## config.mk

```make
export PLATFORM = ihp-sg13g2
export DESIGN_NAME = tx_queue_scheduler
export DESIGN_NICKNAME = d
export VERILOG_FILES = /design/src/rtl/tx_queue_scheduler.sv
export SDC_FILE = /design/constraint.sdc
export NUM_CORES = 1
export LEC_CHECK = 0
export BUFFER_PORTS_ARGS = -buffer_cell sg13g2_buf_2
export CAP_MARGIN = 20
export CORE_MARGIN = 25
export CORE_UTILIZATION = 64
export CTS_CLUSTER_DIAMETER = 80
export DETAILED_ROUTE_END_ITERATION = 7
export PLACE_DENSITY_LB_ADDON = 0.3
export SLEW_MARGIN = 20
export SYNTH_ARGS = -nofsm -noshare
export SYNTH_HDL_FRONTEND = slang
export SYNTH_SLANG_ARGS = --single-unit
```

## constraint.sdc

```tcl
create_clock -name clk -period 2.6 [get_ports clk]
set_clock_uncertainty 0.2 [all_clocks]
set_input_delay 0.39 -clock clk [delete_from_list [all_inputs] [get_ports clk]]
set_output_delay 0.39 -clock clk [all_outputs]
set_load 0.05 [all_outputs]
```

## src/rtl/tx_queue_scheduler.sv

```systemverilog
`default_nettype none
// ============================================================================
// Module   : tx_queue_scheduler
// Purpose  : Round-robin scheduler that hands the single tx MAC engine to one
//            of four tx queues, with per-queue burst limiting, a busy-timeout
//            abort and optional per-queue completed-frame counters.
// Ports    : clk         - sole clock, all logic on posedge
//            reset_n     - asynchronous active-low reset
//            req[3:0]    - level request per queue (queue holds a full frame)
//            grant[3:0]  - one-hot engine owner, zero when idle
//            eng_start   - one-cycle launch pulse for queue eng_sel
//            eng_sel     - granted queue index, held until release
//            eng_done    - end-of-frame pulse from the engine (BUSY only)
//            eng_abort   - one-cycle abort pulse on timeout
//            timeout_err - sticky timeout flag, cleared by err_clr
//            err_clr     - synchronous clear of timeout_err (set wins)
//            frames_sent - 4x32 completed-frame counters, queue i at
//                          [32i+31:32i] (only with TX_SCHED_STATS_EN)
// Config   : define TX_SCHED_STATS_EN to build the frame counters.
// Revision : 1.0 - initial release
// ============================================================================
module tx_queue_scheduler #(
  parameter int BURST_MAX = 4,
  parameter int TIMEOUT   = 4096
) (
  input  logic         clk,
  input  logic         reset_n,
  input  logic [3:0]   req,
  output logic [3:0]   grant,
  output logic         eng_start,
  output logic [1:0]   eng_sel,
  input  logic         eng_done,
  output logic         eng_abort,
  output logic         timeout_err,
  input  logic         err_clr
`ifdef TX_SCHED_STATS_EN
  ,
  output logic [127:0] frames_sent
`endif
);

  localparam int            TW         = $clog2(TIMEOUT + 1);
  localparam int            BW         = $clog2(BURST_MAX + 1);
  localparam logic [TW-1:0] TIMER_LAST = TW'(TIMEOUT - 1);
  localparam logic [BW-1:0] BURST_LIM  = BW'(BURST_MAX);

  typedef enum logic [1:0] {
    ST_IDLE  = 2'd0,
    ST_START = 2'd1,
    ST_BUSY  = 2'd2
  } state_t;

  state_t        state_q, state_d;
  logic [3:0]    grant_q, grant_d;
  logic          eng_start_q, eng_start_d;
  logic [1:0]    eng_sel_q, eng_sel_d;
  logic          eng_abort_q, eng_abort_d;
  logic          timeout_err_q, timeout_err_d;
  logic [TW-1:0] timer_q, timer_d;
  logic [BW-1:0] burst_cnt_q, burst_cnt_d;
  logic [1:0]    last_q_q, last_q_d;

  logic          keep_last;
  logic [1:0]    rr_pick;
  logic [1:0]    pick;
  logic          err_set;

  // Arbitration. burst_cnt of zero only occurs straight after reset and means
  // "no history", so the search then starts at last_q+1 = queue 0. The
  // descending loop lets the nearest requester after last_q win; offset 4
  // wraps back to last_q itself, covering the sole-requester re-grant.
  always_comb begin
    keep_last = req[last_q_q] && (burst_cnt_q != '0) && (burst_cnt_q < BURST_LIM);
    rr_pick   = last_q_q;
    for (int k = 4; k >= 1; k--) begin
      if (req[last_q_q + 2'(k)]) begin
        rr_pick = last_q_q + 2'(k);
      end
    end
    pick = keep_last ? last_q_q : rr_pick;
  end

  always_comb begin
    state_d     = state_q;
    grant_d     = grant_q;
    eng_start_d = 1'b0;
    eng_sel_d   = eng_sel_q;
    eng_abort_d = 1'b0;
    timer_d     = timer_q;
    burst_cnt_d = burst_cnt_q;
    last_q_d    = last_q_q;
    err_set     = 1'b0;

    case (state_q)
      ST_IDLE: begin
        grant_d = '0;
        timer_d = '0;
        if (|req) begin
          state_d     = ST_START;
          eng_start_d = 1'b1;
          eng_sel_d   = pick;
          grant_d     = 4'b0001 << pick;
          // Re-granting last_q without the burst keep means a fresh burst;
          // zero here so the completion increment lands on 1.
          if (!keep_last && (pick == last_q_q)) begin
            burst_cnt_d = '0;
          end
        end
      end

      ST_START: begin
        timer_d = timer_q + TW'(1);
        state_d = ST_BUSY;
      end

      ST_BUSY: begin
        if (eng_done) begin
          // Completion has priority over a timeout in the same cycle.
          state_d     = ST_IDLE;
          grant_d     = '0;
          last_q_d    = eng_sel_q;
          burst_cnt_d = (eng_sel_q == last_q_q) ? burst_cnt_q + BW'(1) : BW'(1);
        end else if (timer_q == TIMER_LAST) begin
          // Saturated burst count forces rotation away from the stuck queue.
          state_d     = ST_IDLE;
          grant_d     = '0;
          eng_abort_d = 1'b1;
          err_set     = 1'b1;
          last_q_d    = eng_sel_q;
          burst_cnt_d = BURST_LIM;
        end else begin
          timer_d = timer_q + TW'(1);
        end
      end

      default: begin
        state_d = ST_IDLE;
        grant_d = '0;
      end
    endcase

    timeout_err_d = err_set ? 1'b1 : (err_clr ? 1'b0 : timeout_err_q);
  end

  always_ff @(posedge clk or negedge reset_n) begin
    if (!reset_n) begin
      state_q       <= ST_IDLE;
      grant_q       <= '0;
      eng_start_q   <= 1'b0;
      eng_sel_q     <= '0;
      eng_abort_q   <= 1'b0;
      timeout_err_q <= 1'b0;
      timer_q       <= '0;
      burst_cnt_q   <= '0;
      last_q_q      <= 2'd3;
    end else begin
      state_q       <= state_d;
      grant_q       <= grant_d;
      eng_start_q   <= eng_start_d;
      eng_sel_q     <= eng_sel_d;
      eng_abort_q   <= eng_abort_d;
      timeout_err_q <= timeout_err_d;
      timer_q       <= timer_d;
      burst_cnt_q   <= burst_cnt_d;
      last_q_q      <= last_q_d;
    end
  end

  assign grant       = grant_q;
  assign eng_start   = eng_start_q;
  assign eng_sel     = eng_sel_q;
  assign eng_abort   = eng_abort_q;
  assign timeout_err = timeout_err_q;

`ifdef TX_SCHED_STATS_EN
  logic [31:0] cnt_q [4];
  logic [31:0] cnt_d [4];

  always_comb begin
    cnt_d = cnt_q;
    if ((state_q == ST_BUSY) && eng_done) begin
      cnt_d[eng_sel_q] = cnt_q[eng_sel_q] + 32'd1;
    end
  end

  always_ff @(posedge clk or negedge reset_n) begin
    if (!reset_n) begin
      for (int i = 0; i < 4; i++) begin
        cnt_q[i] <= '0;
      end
    end else begin
      cnt_q <= cnt_d;
    end
  end

  assign frames_sent = {cnt_q[3], cnt_q[2], cnt_q[1], cnt_q[0]};
`endif

endmodule
`default_nettype wire

```

Yosys cells after proc, flatten, opt, wreduce, memory -nomap -nowiden

Cells that the tools add are included.

Mux-type cells: 38
Bitwise gates (word level): 1
Reduce and logical (&&, ||, !) cells: 17
Shift operators: 1
Add/subtract/negate cells: 5
$lt $le $gt $ge: 5
Eq/ne operators: 10

Operator list:

| operator              | number |
|---|---|
| $pmux 13 s3           | 1 |
| $mux 13               | 2 |
| $mux 2                | 9 |
| $mux 3                | 5 |
| $add 13x1->13 const B | 1 |
| $eq 13x12->1 const B  | 1 |
| $lt 2x3->1 const B    | 4 |
| $mux 4                | 3 |
| $pmux 4 s3            | 1 |
| $mux 1                | 11 |
| $bmux 1 s2            | 4 |
| $ne 2x2->1 const B    | 4 |
| $reduce_and 2->1      | 4 |
| $pmux 2 s3            | 1 |
| $pmux 3 s2            | 1 |
| $reduce_bool 2->1     | 3 |
| $reduce_bool 3->1     | 2 |
| $add 2x2->2 const B   | 2 |
| $eq 2x2->1            | 2 |
| $reduce_and 4->1      | 1 |
| $reduce_or 4->1       | 1 |
| $shl 1x2->4 const A   | 1 |
| $add 3x1->3 const B   | 1 |
| $logic_and 1x1->1     | 3 |
| other kinds (9)       | 9 |

Flip-flop bits (word level): 29
Output and inout bits: 9
Input port bits: 8

Logic depth before layout (Yosys ltp)

Gate-level depths: netlist of run 1.

Depth in word-level cells: 12
Gate-level depth with buffers: 7
Mapped depth without buffers: 6

Worst setup path before layout of run 1

Ideal clock, no wire load.

Path type: input to register
Start: input port req[3]
End: register burst_cnt_q[0]
Stages: 6
Library setup time: 0.117 ns
Arrival: 1.194 ns
Setup slack: 1.088 ns
Data required time: 2.283 ns
Cell sequence: nand3b_1 -> and3_1 -> nor3_1 -> mux2_1 -> a221oi_1 -> a21o_1

Longest elaborated chain between the ends: 10
Elaborated cells on any way between the ends: 21
Classes of those cells: eq/ne (3); mux (12); reduce/logical (6)

RTL lines:

| what                           | line | RTL |
|---|---|---|
| start: declaration             | 28   | `input logic [3:0] req,` |
| $bmux 1 s2                     | 76   | `if (req[last_q_q + 2'(k)]) begin` |
| $mux 1 (not written as such)   | 76   |  |
| $mux 2 (3 in a row)            | 76   |  |
| $mux 2                         | 80   | `pick = keep_last ? last_q_q : rr_pick;` |
| $eq 2x2->1                     | 105  | `if (!keep_last && (pick == last_q_q)) begin` |
| $logic_and 1x1->1              | 105  |  |
| $ne 2x2->1 (no line)           | --   |  |
| $reduce_and 4->1 (no line) (*) | --   |  |
| end signal: assignment         | 164  | `burst_cnt_q <= burst_cnt_d;` |
| end: declaration               | 60   | `logic [BW-1:0] burst_cnt_q, burst_cnt_d;` |

Mark *: on every way between the ends. The rest lies on a longest branch, timed or not. The select of a mux whose other input is x is not followed.
A chain may end at the register's enable or synchronous reset.

Worst setup path in the final report of run 1

Start: register last_q_q[0]
End: register burst_cnt_q[0]

Longest elaborated chain between the ends: 11
Elaborated cells on any way between the ends: 26
Classes of those cells: add/sub (3); eq/ne (3); mux (15); reduce/logical (5)

RTL lines:

| what                         | line   | RTL |
|---|---|---|
| start: declaration           | 61     | `logic [1:0] last_q_q, last_q_d;` |
| start signal: assignment     | 165    | `last_q_q <= last_q_d;` |
| $add 2x2->2                  | 76, 77 |  |
| $bmux 1 s2                   | 76     |  |
| $mux 1 (not written as such) | 76     |  |
| $mux 2 (3 in a row)          | 76     |  |
| $mux 2                       | 80     |  |
| $eq 2x2->1                   | 105    |  |
| $logic_and 1x1->1            | 105    |  |
| $ne 2x2->1 (no line)         | --     |  |
| $reduce_and 4->1 (no line)   | --     |  |

Parallel ways exist; a longest one is shown, timed or not. The select of a mux whose other input is x is not followed.

==> results.ini, run 1 <==
[sta]
final_hold_viol_count = 0
max_freq_mhz = 560.3
min_period_over_period_pct = 68.65
worst_pin_slew_ns = 0.3641
drv_fanout = 0
rsz0062_at_grt = false
drv_slew = 0
maxSlewHeadroom_pct = 85.48
tns_ns = 0
period_minus_slack_ns = 1.785
setup_viol = 0

[synthesis]
syn_inst = 217
synth_nets = 225
syn_area_mm2 = 0.003246
seq_area_frac_synth_pct = 43.77
avgSynthCellArea_um2 = 14.96
synth_warnings = 1
ys_ff_latch = 29
yosysUniqueCellTypes = 32

[finish]
fin_cells = 250
nets = 257
postLayoutCellArea_mm2 = 0.003563
layout-drive-gt1-share_pct = 12.00
fillers = 218
synthToLayoutAreaGrowth_pct = 9.782
n_antenna_cell = 0

[die]
start_util_pct = 67.61
ios = 17
fp-row-count = 18
die-area_mm2 = 0.01469
die_h_um = 121.2
n_tap_cell = 0
core-area_mm2 = 0.004801
die_width_um = 121.2

[clocking]
clkLatencyLatePin_ns = 0.22
htree_levels = 3
tritoncts = done
path_clk_slew_ns = 0.04
cts_hold_buffers = 0
cts-resized-gates = 0
cts_buffer_depth = 2
postCtsSetupRepairBufs = 0
cts.sinks = 29
cts_root_buf = buf_4
cts_buffers = 9

[setup_path]
slowest_stage = dfrbpq_1
crit_chain = buf_1 -> nand3b_1 -> and3_1 -> nor3_1 -> mux2_1 -> a221oi_1 -> a21o_1
crit_type = flop to flop
worstPathArrival_ns = 1.68
cp_max_fo = 8
cp_num_buf_inv = 1
r2r_slack_ns = 0.82
cpPeakStageDelay_ns = 0.25
startpoint = last_q_q[0]$_DFFE_PN1P_
crit_required_ns = 2.50
crit_path_start_kind = flop
cp_top_family = simple AND/OR/NAND/NOR gates
timing.rr.start = last_q_q[0]$_DFFE_PN1P_
cp-end-kind = flop

[detailed_routing]
drcViolationCount = 0
drtIter0Drc = 184
routed_wl_um = 5967
wl_metal2_um = 3114
wl_metal3_um = 2283
vias = 1714
wl_metal4_um = 569
ant_nets = 0
wl_per_cell_um = 23.87
viasPerCell = 6.856
drt_pass1_iterations = 4

[pwr]
clock_power_share_pct = 14.3
combinationalPowerShare_pct = 36.0
ir_drop_mv = 3.733
p_int_uw = 1132
powerDensity_mw_per_mm2 = 466.9
sw_frac_of_total_pct = 31.95
leakagePower_uw = 0.09645
total_power_uw = 1664
p_seq_share_pct = 49.7
power.switching_uw = 531.6

[run]
cap_violations = 0

[min_path]
worstHoldStart = grant[0]$_DFFE_PN0P_
hold_class = flop to flop

[global_routing]
grt_max_degree = 9
grt_usage_pct = 6.059
grt_pass1_vias = 1594
grt_pass1_wl_um = 9820
grt.overflow.total = 0
antenna_found_initial = 0

[place]
place_area_mm2 = 0.003417
gp_congestion = 0.4986
hpwl_um = 4530
placed_cells = 238
portBuffers = 16

[outcome]
outcome = complete, no violations

[metrics by stage]
step	util (%)	worst slack (ns)	hold slack, ns
after global placement	71.16	0.9269	0.07316
after floorplan	-	1.088	0.08922
after global routing	74.23	0.7423	0.1014
final	74.23	0.8152	0.08600
after CTS	74.23	0.8468	0.08726
after detailed placement	71.16	0.8377	0.07664
[layout by cell type, fill, tap and decap left out, types with 9 or more instances in the layout]
cell,count
a21oi_1,31
o21ai_1,15
buf_4,9
nor2_1,19
inv_1,14
buf_2,16
nor3_1,13
buf_1,13
nand2b_1,11
nand2_1,19
dfrbpq_1,29
[worst paths after layout]
| kind | endpoint | cells past startpoint |
|---|---|---|
| hold reg to reg | grant[0]$_DFFE_PN0P_ | 2 |
| setup / recovery | burst_cnt_q[0]$_DFFE_PN0P_ | 7 |
| setup reg to reg | burst_cnt_q[0]$_DFFE_PN0P_ | 7 |
| max in group asynchronous | burst_cnt_q[2]$_DFFE_PN0P_ | 3 |
| hold / removal | grant[0]$_DFFE_PN0P_ | 2 |
| min in group asynchronous | timeout_err$_DFFE_PN0P_ | 1 |
[worst register-to-register path, stage by stage (launching register included)]
cell	delay, ns
dfrbpq_1	0.25
buf_1	0.22
nand3b_1	0.12
and3_1	0.10
nor3_1	0.19
mux2_1	0.21
a221oi_1	0.22
a21o_1	0.17
[synth_stat cells]
library cell	number	area, um2
a21oi_1	31	281.2
dfrbpq_1	29	1421
nand2_1	19	137.9
nor2_1	19	137.9
o21ai_1	15	136.1
nor3_1	13	117.9
inv_1	11	59.88
nand2b_1	11	99.79
and2_1	8	72.58
mux2_1	8	145.2
nand3_1	8	72.58
buf_1	5	36.29
a21o_1	4	50.80
a221oi_1	4	58.06
nor2b_1	4	36.29
a22oi_1	3	32.55
nand3b_1	3	38.10
nand4_1	3	32.66
or2_1	3	27.22
xnor2_1	3	43.55
buf_2	2	18.14
a21oi_2	1	14.52
and3_1	1	12.70
and3_2	1	12.70
and4_1	1	14.52
buf_4	1	14.52
mux2_2	1	19.96
mux4_1	1	38.10
nor3_2	1	16.33
nor4_1	1	10.89
nor4_2	1	21.77
xor2_1	1	14.52
[metal layers]
layer / GRT usage, % / vias up / part of all wire, %
Metal3: 8.059 / 102 / 38
Metal2: 16.70 / 760 / 52
Metal4: 0.5884 / 0 / 9.5
Metal1: - / 852 / -
Metal5: 0 / - / 0
[cell type report]
type / count / area [um2] / area share (%)
Sequential cell: 29 / 1421 / 39.87
Multi-Input combinational cell: 169 / 1696 / 47.61
Clock buffer: 9 / 130.6 / 3.666
Timing Repair Buffer: 29 / 239.5 / 6.721
Clock inverter: 3 / 16.33 / 0.4582
Inverter: 11 / 59.88 / 1.680
[flip-flops by register name (all words and copies together) (netlist names)]
signal       cells
eng_sel          2
grant            4
burst_cnt_q      3
timer_q         13
eng_abort        1
timeout_err      1
last_q_q         2
state_q          2
eng_start        1
[power by group through the flow]
stage / Clock (uW) / Sequential, uW / Combinational, uW
after floorplan: 0 / 866 / 415
after global placement: 0 / 828 / 565
after detailed placement: 0 / 833 / 593
after CTS: 245 / 826 / 597
after global routing: 266 / 838 / 657
final: 239 / 827 / 599
[cell families (layout without fill, tap and decap cells)]
family	Yosys count	in the layout	share of synthesized area [%]
buf+inv	19	52	3.969
mux	10	10	6.261
compound gates	58	58	17.66
flops	29	29	43.77
xor+xnor	4	4	1.789
simple gates	97	97	26.55
Power figures use the tool's default switching activity.
==> inputs of run 2 (changes only) <==
--- a/config.mk
+++ b/config.mk
@@ -5,10 +5,11 @@
 export SDC_FILE = /design/constraint.sdc
 export NUM_CORES = 1
 export LEC_CHECK = 0
+export ABC_AREA = 1
 export BUFFER_PORTS_ARGS = -buffer_cell sg13g2_buf_2
 export CAP_MARGIN = 20
 export CORE_MARGIN = 25
-export CORE_UTILIZATION = 64
+export CORE_UTILIZATION = 53
 export CTS_CLUSTER_DIAMETER = 80
 export DETAILED_ROUTE_END_ITERATION = 7
 export PLACE_DENSITY_LB_ADDON = 0.3
==> constraint.sdc (replaced) <==
create_clock -name clk -period 1.4 [get_ports clk]
set_clock_uncertainty 0.2 [all_clocks]
set_input_delay 0.21 -clock clk [delete_from_list [all_inputs] [get_ports clk]]
set_output_delay 0.21 -clock clk [all_outputs]
set_load 0.05 [all_outputs]
==> results.ini, run 2 <==
[outcome]
outcome = finished with violations  ; was complete, no violations
violations = setup timing

[synthesis]
synth_warnings = 1  ; unchanged
synth_ff_type = dfrbpq_1  ; unchanged
syn_inst = 211  ; was 217
synthTopCellsByCount = nand2_1, dfrbpq_1, inv_1  ; was a21oi_1, dfrbpq_1, nand2_1, nor2_1, o21ai_1
syn_area_mm2 = 0.002916  ; was 0.003246 mm2
yosysUniqueCellTypes = 21  ; was 32
avgSynthCellArea_um2 = 13.82  ; was 14.96 um2
synthTopCellsByArea = dfrbpq_1, nand2_1, nor2_1  ; was dfrbpq_1, a21oi_1, mux2_1
seq_area_frac_synth_pct = 48.72  ; was 43.77%
synthMostInstantiatedCell = nand2_1  ; was a21oi_1
ys_ff_latch = 29  ; unchanged
synth_nets = 219  ; was 225
synth_top_area_share_pct = 48.72  ; was 43.77%
yosys.area.top_type = dfrbpq_1  ; unchanged

[clocking]
cts_buffers = 9  ; unchanged
htree_levels = 3  ; unchanged
path_clk_slew_ns = 0.04  ; about the same
cts.sinks = 29  ; unchanged
cts_buffer_depth = 2  ; unchanged
clkLatencyLatePin_ns = 0.22  ; about the same
cts_root_buf = buf_4  ; unchanged
tritoncts = done  ; unchanged

[sta]
maxSlewHeadroom_pct = 90.34  ; was 85.48%
max_freq_mhz = 603.7  ; was 560.3 MHz
period_minus_slack_ns = 1.656  ; was 1.785 ns
tns_ns = -5.219  ; was 0 ns
min_period_over_period_pct = 118.3  ; was 68.65%
worst_pin_slew_ns = 0.2421  ; was 0.3641 ns
rsz0062_at_grt = true  ; was false
drv_fanout = 0  ; unchanged
drv_slew = 0  ; unchanged
final_hold_viol_count = 0  ; unchanged
setup_viol = 26  ; was 0
setup_slack_ns = -0.2564  ; was 0.8152 ns

[finish]
n_antenna_cell = 0  ; unchanged
synthToLayoutAreaGrowth_pct = 32.11  ; was 9.782%
fin_cells = 307  ; was 250
mostFrequentLayoutCells = buf_1, nand2_1, inv_1, dfrbpq_1, buf_2  ; was a21oi_1, dfrbpq_1, nand2_1, nor2_1, buf_2
largest_register = timer_q  ; unchanged
layout-drive-gt1-share_pct = 21.50  ; was 12.00%
nets = 311  ; was 257
postLayoutCellArea_mm2 = 0.003852  ; was 0.003563 mm2
largest_reg_flops = 13  ; unchanged
layout_commonest_cell = buf_1  ; was a21oi_1

[place]
hpwl_um = 3767  ; was 4530 um
portBuffers = 16  ; unchanged
placed_cells = 271  ; was 238
gp_congestion = 0.4620  ; was 0.4986
place_area_mm2 = 0.003397  ; was 0.003417 mm2

[setup_path]
timing.rr.start = timer_q[2]$_DFFE_PN0P_  ; was last_q_q[0]$_DFFE_PN1P_
cp-end-kind = flop  ; unchanged
r2r_slack_ns = -0.26  ; was 0.82 ns
r2r-end = timer_q[4]$_DFFE_PN0P_  ; was burst_cnt_q[0]$_DFFE_PN0P_
cp_max_fo = 6  ; was 8
crit_required_ns = 1.29  ; was 2.50 ns
crit_path_start_kind = flop  ; unchanged
worstPathArrival_ns = 1.54  ; was 1.68 ns
crit_type = flop to flop  ; unchanged
worstRegToRegCells = 10  ; was 7

[global_routing]
grt.busiest_layer = Metal2  ; unchanged
grt_pass1_vias = 1549  ; was 1,594
grt_max_degree = 9  ; unchanged
use_metal2_pct = 13.53  ; was 16.70%
grt_usage_pct = 5.048  ; was 6.059%
grt.overflow.total = 0  ; unchanged
grt_pass1_wl_um = 8769  ; was 9820 um
grt_use_metal3_pct = 7.388  ; was 8.059%
grt_use_metal4_pct = 0  ; was 0.5884%
antenna_found_initial = 0  ; unchanged

[die]
core-area_mm2 = 0.005274  ; was 0.004801 mm2
ios = 17  ; unchanged
die_width_um = 124.2  ; was 121.2 um
die_h_um = 124.2  ; was 121.2 um
start_util_pct = 55.28  ; was 67.61%
fp-row-count = 19  ; was 18
die-area_mm2 = 0.01542  ; was 0.01469 mm2
n_tap_cell = 0  ; unchanged

[detailed_routing]
routed_wl_um = 5434  ; was 5967 um
viasPerCell = 5.322  ; was 6.856
vias = 1634  ; was 1,714
ant_nets = 0  ; unchanged
drtIter0Drc = 92  ; was 184
drt_pass1_iterations = 4  ; unchanged
wl_per_cell_um = 17.70  ; was 23.87 um
drcViolationCount = 0  ; unchanged

[run]
cap_violations = 0  ; unchanged

[min_path]
holdPathEnd = state_q[0]$_DFFE_PN0P_  ; was grant[0]$_DFFE_PN0P_
whs_path_depth = 3  ; was 2
hold_class = primary input to flop  ; was flop to flop
worstHoldStart = req[0]  ; was grant[0]$_DFFE_PN0P_

[pwr]
ir_drop_mv = 10.27  ; was 3.733 mV
leakagePower_uw = 0.1079  ; was 0.09645 uW
powerDensity_mw_per_mm2 = 899.2  ; was 466.9 mW/mm2

-- run 2: cell types whose count changed in the layout (fill, tap and decap cells not counted), moves of 7 or more --
| cell | previous run | this run |
|---|---|---|
| a21oi_1 | 31 | 5 |
| inv_1 | 14 | 30 |
| buf_1 | 13 | 57 |
| nand2_1 | 19 | 36 |
| nand2_2 | 0 | 17 |
| mux2_1 | 8 | 1 |
| buf_2 | 16 | 26 |
| and2_1 | 8 | 1 |
-- run 2: worst max-delay path by stage --
stage                                start                      to  slack (ns)
finish              timer_q[2]$_DFFE_PN0P_  timer_q[4]$_DFFE_PN0P_       -0.26
global route        timer_q[2]$_DFFE_PN0P_  timer_q[2]$_DFFE_PN0P_       -0.36
CTS                 timer_q[2]$_DFFE_PN0P_  timer_q[5]$_DFFE_PN0P_       -0.19
detailed placement  timer_q[2]$_DFFE_PN0P_  timer_q[4]$_DFFE_PN0P_       -0.22
global placement    timer_q[2]$_DFFE_PN0P_  timer_q[4]$_DFFE_PN0P_       -0.12
floorplan           timer_q[1]$_DFFE_PN0P_  timer_q[8]$_DFFE_PN0P_       -0.23
-- run 2: metal layers --
layer | vias to the layer above | routed length [um]
Metal1 | 881 | -
Metal2 | 693 | 3065
Metal4 | 0 | 312
Metal3 | 60 | 2056
Metal5 | - | 0
-- run 2: power breakdown --
group	switching (uW)	internal, uW
combinational	860	605
clock	219	265
sequential	96.9	1420
total	1180	2290
-- run 2: metrics by stage --
stage / power [uW] / setup WS, ns / utilization (%) / hold WS [ns]
after CTS: 3393 / -0.1871 / 71.28 / 0.003105
after global placement: 2801 / -0.1198 / 64.40 / 0.07464
after floorplan: 2419 / -0.2328 / - / 0.07540
after detailed placement: 2824 / -0.2167 / 64.40 / 0.07853
final: 3464 / -0.2564 / 73.03 / 0.01319
after global routing: 3706 / -0.3627 / 73.03 / 0.001390
-- run 2: cells by family (layout without fill, tap and decap cells) --
kind of cell	count (synthesis)	after routing	share of synthesized area, %
AND/OR/NAND/NOR	116	116	32.42
AO/OA/AOI/OAI	27	27	8.525
buffers and inverters	32	128	6.721
flip-flops	29	29	48.72
XOR/XNOR	6	6	2.987
multiplexers	1	1	0.6223
-- run 2: worst max-delay path, stage by stage (launching register included) --
cell and delay [ns]:
dfrbpq_1 0.18, nand3_1 0.13, nor3_2 0.11, nand4_1 0.19, nor3_2 0.12, nand4_1 0.11, buf_2 0.11, nand3_1 0.06
nand2_2 0.10, buf_2 0.12, o21ai_1 0.08
-- run 2: timing repair --
item	CTS	global route
endpoints found under the setup margin	27	27
resized for setup	11	16
hold buffers	2	0
pin swaps	6	9
endpoints found under the hold margin	2	0
setup buffers	17	3
gates cloned	0	0
-- run 2: cell type report --
| type | instances | area (um2) |
|---|---|---|
| Fill cell | 261 | 1422 |
| Timing Repair Buffer | 85 | 722.1 |
| Inverter | 28 | 154.2 |
| Sequential cell | 29 | 1426 |
| Clock buffer | 12 | 152.4 |
| Clock inverter | 3 | 16.33 |
| Multi-Input combinational cell | 150 | 1381 |
==> inputs of run 3 (changes only) <==
--- a/config.mk
+++ b/config.mk
@@ -9,7 +9,7 @@
 export BUFFER_PORTS_ARGS = -buffer_cell sg13g2_buf_2
 export CAP_MARGIN = 20
 export CORE_MARGIN = 25
-export CORE_UTILIZATION = 53
+export CORE_UTILIZATION = 63
 export CTS_CLUSTER_DIAMETER = 80
 export DETAILED_ROUTE_END_ITERATION = 7
 export PLACE_DENSITY_LB_ADDON = 0.3
@@ -17,3 +17,4 @@
 export SYNTH_ARGS = -nofsm -noshare
 export SYNTH_HDL_FRONTEND = slang
 export SYNTH_SLANG_ARGS = --single-unit
+export TNS_END_PERCENT = 20
==> constraint.sdc (replaced) <==
create_clock -name clk -period 2 [get_ports clk]
set_clock_uncertainty 0.2 [all_clocks]
set_input_delay 0.3 -clock clk [delete_from_list [all_inputs] [get_ports clk]]
set_output_delay 0.3 -clock clk [all_outputs]
set_load 0.05 [all_outputs]
==> results.ini, run 3 (synthesis gave the netlist of run 2 again) <==
[outcome]
outcome = complete, no violations  ; was finished with violations

[finish]
mostFrequentLayoutCells = nand2_1, inv_1, dfrbpq_1, buf_2, nor2_1  ; was buf_1, nand2_1, inv_1, dfrbpq_1, buf_2
largest_reg_flops = 13  ; unchanged
layout-drive-gt1-share_pct = 12.30  ; was 21.50%
largest_register = timer_q  ; unchanged
final_util_pct = 75.25  ; was 73.03%
n_antenna_cell = 0  ; unchanged
nets = 259  ; was 311
layout_commonest_cell = nand2_1  ; was buf_1
synthToLayoutAreaGrowth_pct = 11.45  ; was 32.11%

[sta]
setup_viol = 0  ; was 26
drv_fanout = 0  ; unchanged
worst_pin_slew_ns = 0.2874  ; was 0.2421 ns
min_period_over_period_pct = 98.68  ; was 118.3%
tns_ns = 0  ; was -5.219 ns
period_minus_slack_ns = 1.974  ; was 1.656 ns
drv_slew = 0  ; unchanged
final_hold_viol_count = 0  ; unchanged
max_freq_mhz = 506.7  ; was 603.7 MHz
rsz0062_at_grt = true  ; unchanged
maxSlewHeadroom_pct = 88.54  ; was 90.34%

[global_routing]
grt.overflow.total = 0  ; unchanged
grt_max_degree = 9  ; unchanged
grt_pass1_vias = 1349  ; was 1,549
antenna_found_initial = 0  ; unchanged
grt_usage_pct = 5.072  ; was 5.048%
grt_pass1_wl_um = 7876  ; was 8769 um

[place]
portBuffers = 16  ; unchanged
gp_congestion = 0.4634  ; was 0.4620
hpwl_um = 3703  ; was 3767 um

[detailed_routing]
viasPerCell = 5.778  ; was 5.322
vias = 1456  ; was 1,634
wl_metal2_um = 2820  ; was 3065 um
routed_wl_um = 4766  ; was 5434 um
drcViolationCount = 0  ; unchanged
wl_per_cell_um = 18.91  ; was 17.70 um
ant_nets = 0  ; unchanged
highest_layer = Metal4  ; unchanged
drt_pass1_iterations = 4  ; unchanged
drtIter0Drc = 146  ; was 92
wl_metal4_um = 271  ; was 312 um
wl_metal3_um = 1674  ; was 2056 um

[pwr]
powerDensity_mw_per_mm2 = 639.1  ; was 899.2 mW/mm2
p_seq_share_pct = 51.7  ; was 43.7%
ir_drop_mv = 7.977  ; was 10.27 mV
combinationalPowerShare_pct = 37.7  ; was 42.3%
sw_frac_of_total_pct = 34.71  ; was 33.94%
leakagePower_uw = 0.08722  ; was 0.1079 uW
clock_power_share_pct = 10.6  ; was 14.0%
p_int_uw = 1356  ; was 2288 uW
power.switching_uw = 721.0  ; was 1176 uW

[setup_path]
crit_path_start_kind = flop  ; unchanged
cp_num_buf_inv = 1  ; was 2
crit_chain = nand3_1 -> nor3_2 -> nand4_1 -> nor3_2 -> nand4_1 -> nand3_1 -> nand2_2 -> buf_1 -> o21ai_1  ; was nand3_1 -> nor3_2 -> nand4_1 -> nor3_2 -> nand4_1 -> buf_2 -> nand3_1 -> nand2_2 -> buf_2 -> o21ai_1
crit_type = flop to flop  ; unchanged
cp_top_family = simple AND/OR/NAND/NOR gates  ; unchanged
crit_required_ns = 1.89  ; was 1.29 ns
slowest_stage = dfrbpq_1  ; was nand4_1
cp_max_fo = 8  ; was 6
cpPeakStageDelay_ns = 0.24  ; was 0.19 ns
cp-end-kind = flop  ; unchanged
worstPathArrival_ns = 1.86  ; was 1.54 ns

[clocking]
cts_root_buf = buf_2  ; was buf_4
htree_levels = 3  ; unchanged
clkLatencyLatePin_ns = 0.23  ; was 0.22 ns
cts_buffer_depth = 2  ; unchanged
path_clk_slew_ns = 0.05  ; was 0.04 ns
cts.sinks = 29  ; unchanged
cts_buffers = 9  ; unchanged
tritoncts = done  ; unchanged

[die]
core-area_mm2 = 0.004318  ; was 0.005274 mm2
fp-row-count = 17  ; was 19
die-area_mm2 = 0.01393  ; was 0.01542 mm2
die_h_um = 118.0  ; was 124.2 um
n_tap_cell = 0  ; unchanged
die_width_um = 118.0  ; was 124.2 um
ios = 17  ; unchanged
start_util_pct = 67.52  ; was 55.28%

[run]
cap_violations = 0  ; unchanged

[min_path]
hold_class = primary input to flop  ; unchanged

-- run 3: cell type report --
| type | count | area [um2] |
|---|---|---|
| sequential | 29 | 1421 |
| multi-input combinational | 150 | 1299 |
| clock buffer | 9 | 81.65 |
| clock inverter | 3 | 16.33 |
| inverter | 28 | 152.4 |
| timing repair buffer | 33 | 279.4 |
| fill | 179 | 1069 |
-- run 3: power by group through the flow --
stage          Combinational [uW]  Sequential, uW  Clock [uW]
6_report                      784            1070         220
5_1_grt                       879            1090         253
4_1_cts                       775            1070         225
3_5_place_dp                  772            1080           0
3_3_place_gp                  741            1070           0
2_1_floorplan                 536            1130           0
-- run 3: metal layers --
metal	vias up	global-route usage, %
Metal1	772	-
Metal2	634	14.54
Metal3	50	6.554
Metal4	0	0.2014
Metal5	-	0
-- run 3: timing repair --
action,CTS,global route
gates resized for setup,0,1
endpoints found under the setup margin,0,16
endpoints found under the hold margin,0,1
setup buffers,0,6
hold buffers,0,1
-- run 3: worst register-to-register path, stage delays in order, from the launching register on --
cell	delay (ns)
dfrbpq_1	0.24
nand3_1	0.16
nor3_2	0.14
nand4_1	0.20
nor3_2	0.14
nand4_1	0.24
nand3_1	0.12
nand2_2	0.10
buf_1	0.17
o21ai_1	0.12
-- run 3: final timing paths --
path	end	slack (ns)	depth (start not counted)	start
setup / recovery	timer_q[7]$_DFFE_PN0P_	0.03	9	timer_q[0]$_DFFE_PN0P_
hold / removal	timeout_err$_DFFE_PN0P_	0.07	3	err_clr
setup reg to reg	timer_q[7]$_DFFE_PN0P_	0.03	9	timer_q[0]$_DFFE_PN0P_
hold reg to reg	grant[0]$_DFFE_PN0P_	0.09	2	grant[0]$_DFFE_PN0P_
max in group asynchronous	timer_q[7]$_DFFE_PN0P_	1.03	3	reset_n
min in group asynchronous	last_q_q[1]$_DFFE_PN1P_	0.10	1	reset_n
-- run 3: metrics by stage --
step	setup slack (ns)	total power (uW)	cell area [um2]	std cells	hold WS, ns
4_1_cts	0.1031	2073	3188	245	0.01328
2_1_floorplan	0.3664	1670	2916	211	0.07552
5_1_grt	-0.1078	2218	3250	252	0.04844
3_3_place_gp	0.2453	1815	3090	233	0.07647
6_report	0.02649	2077	3250	252	0.06606
3_5_place_dp	0.1186	1856	3090	233	0.07727
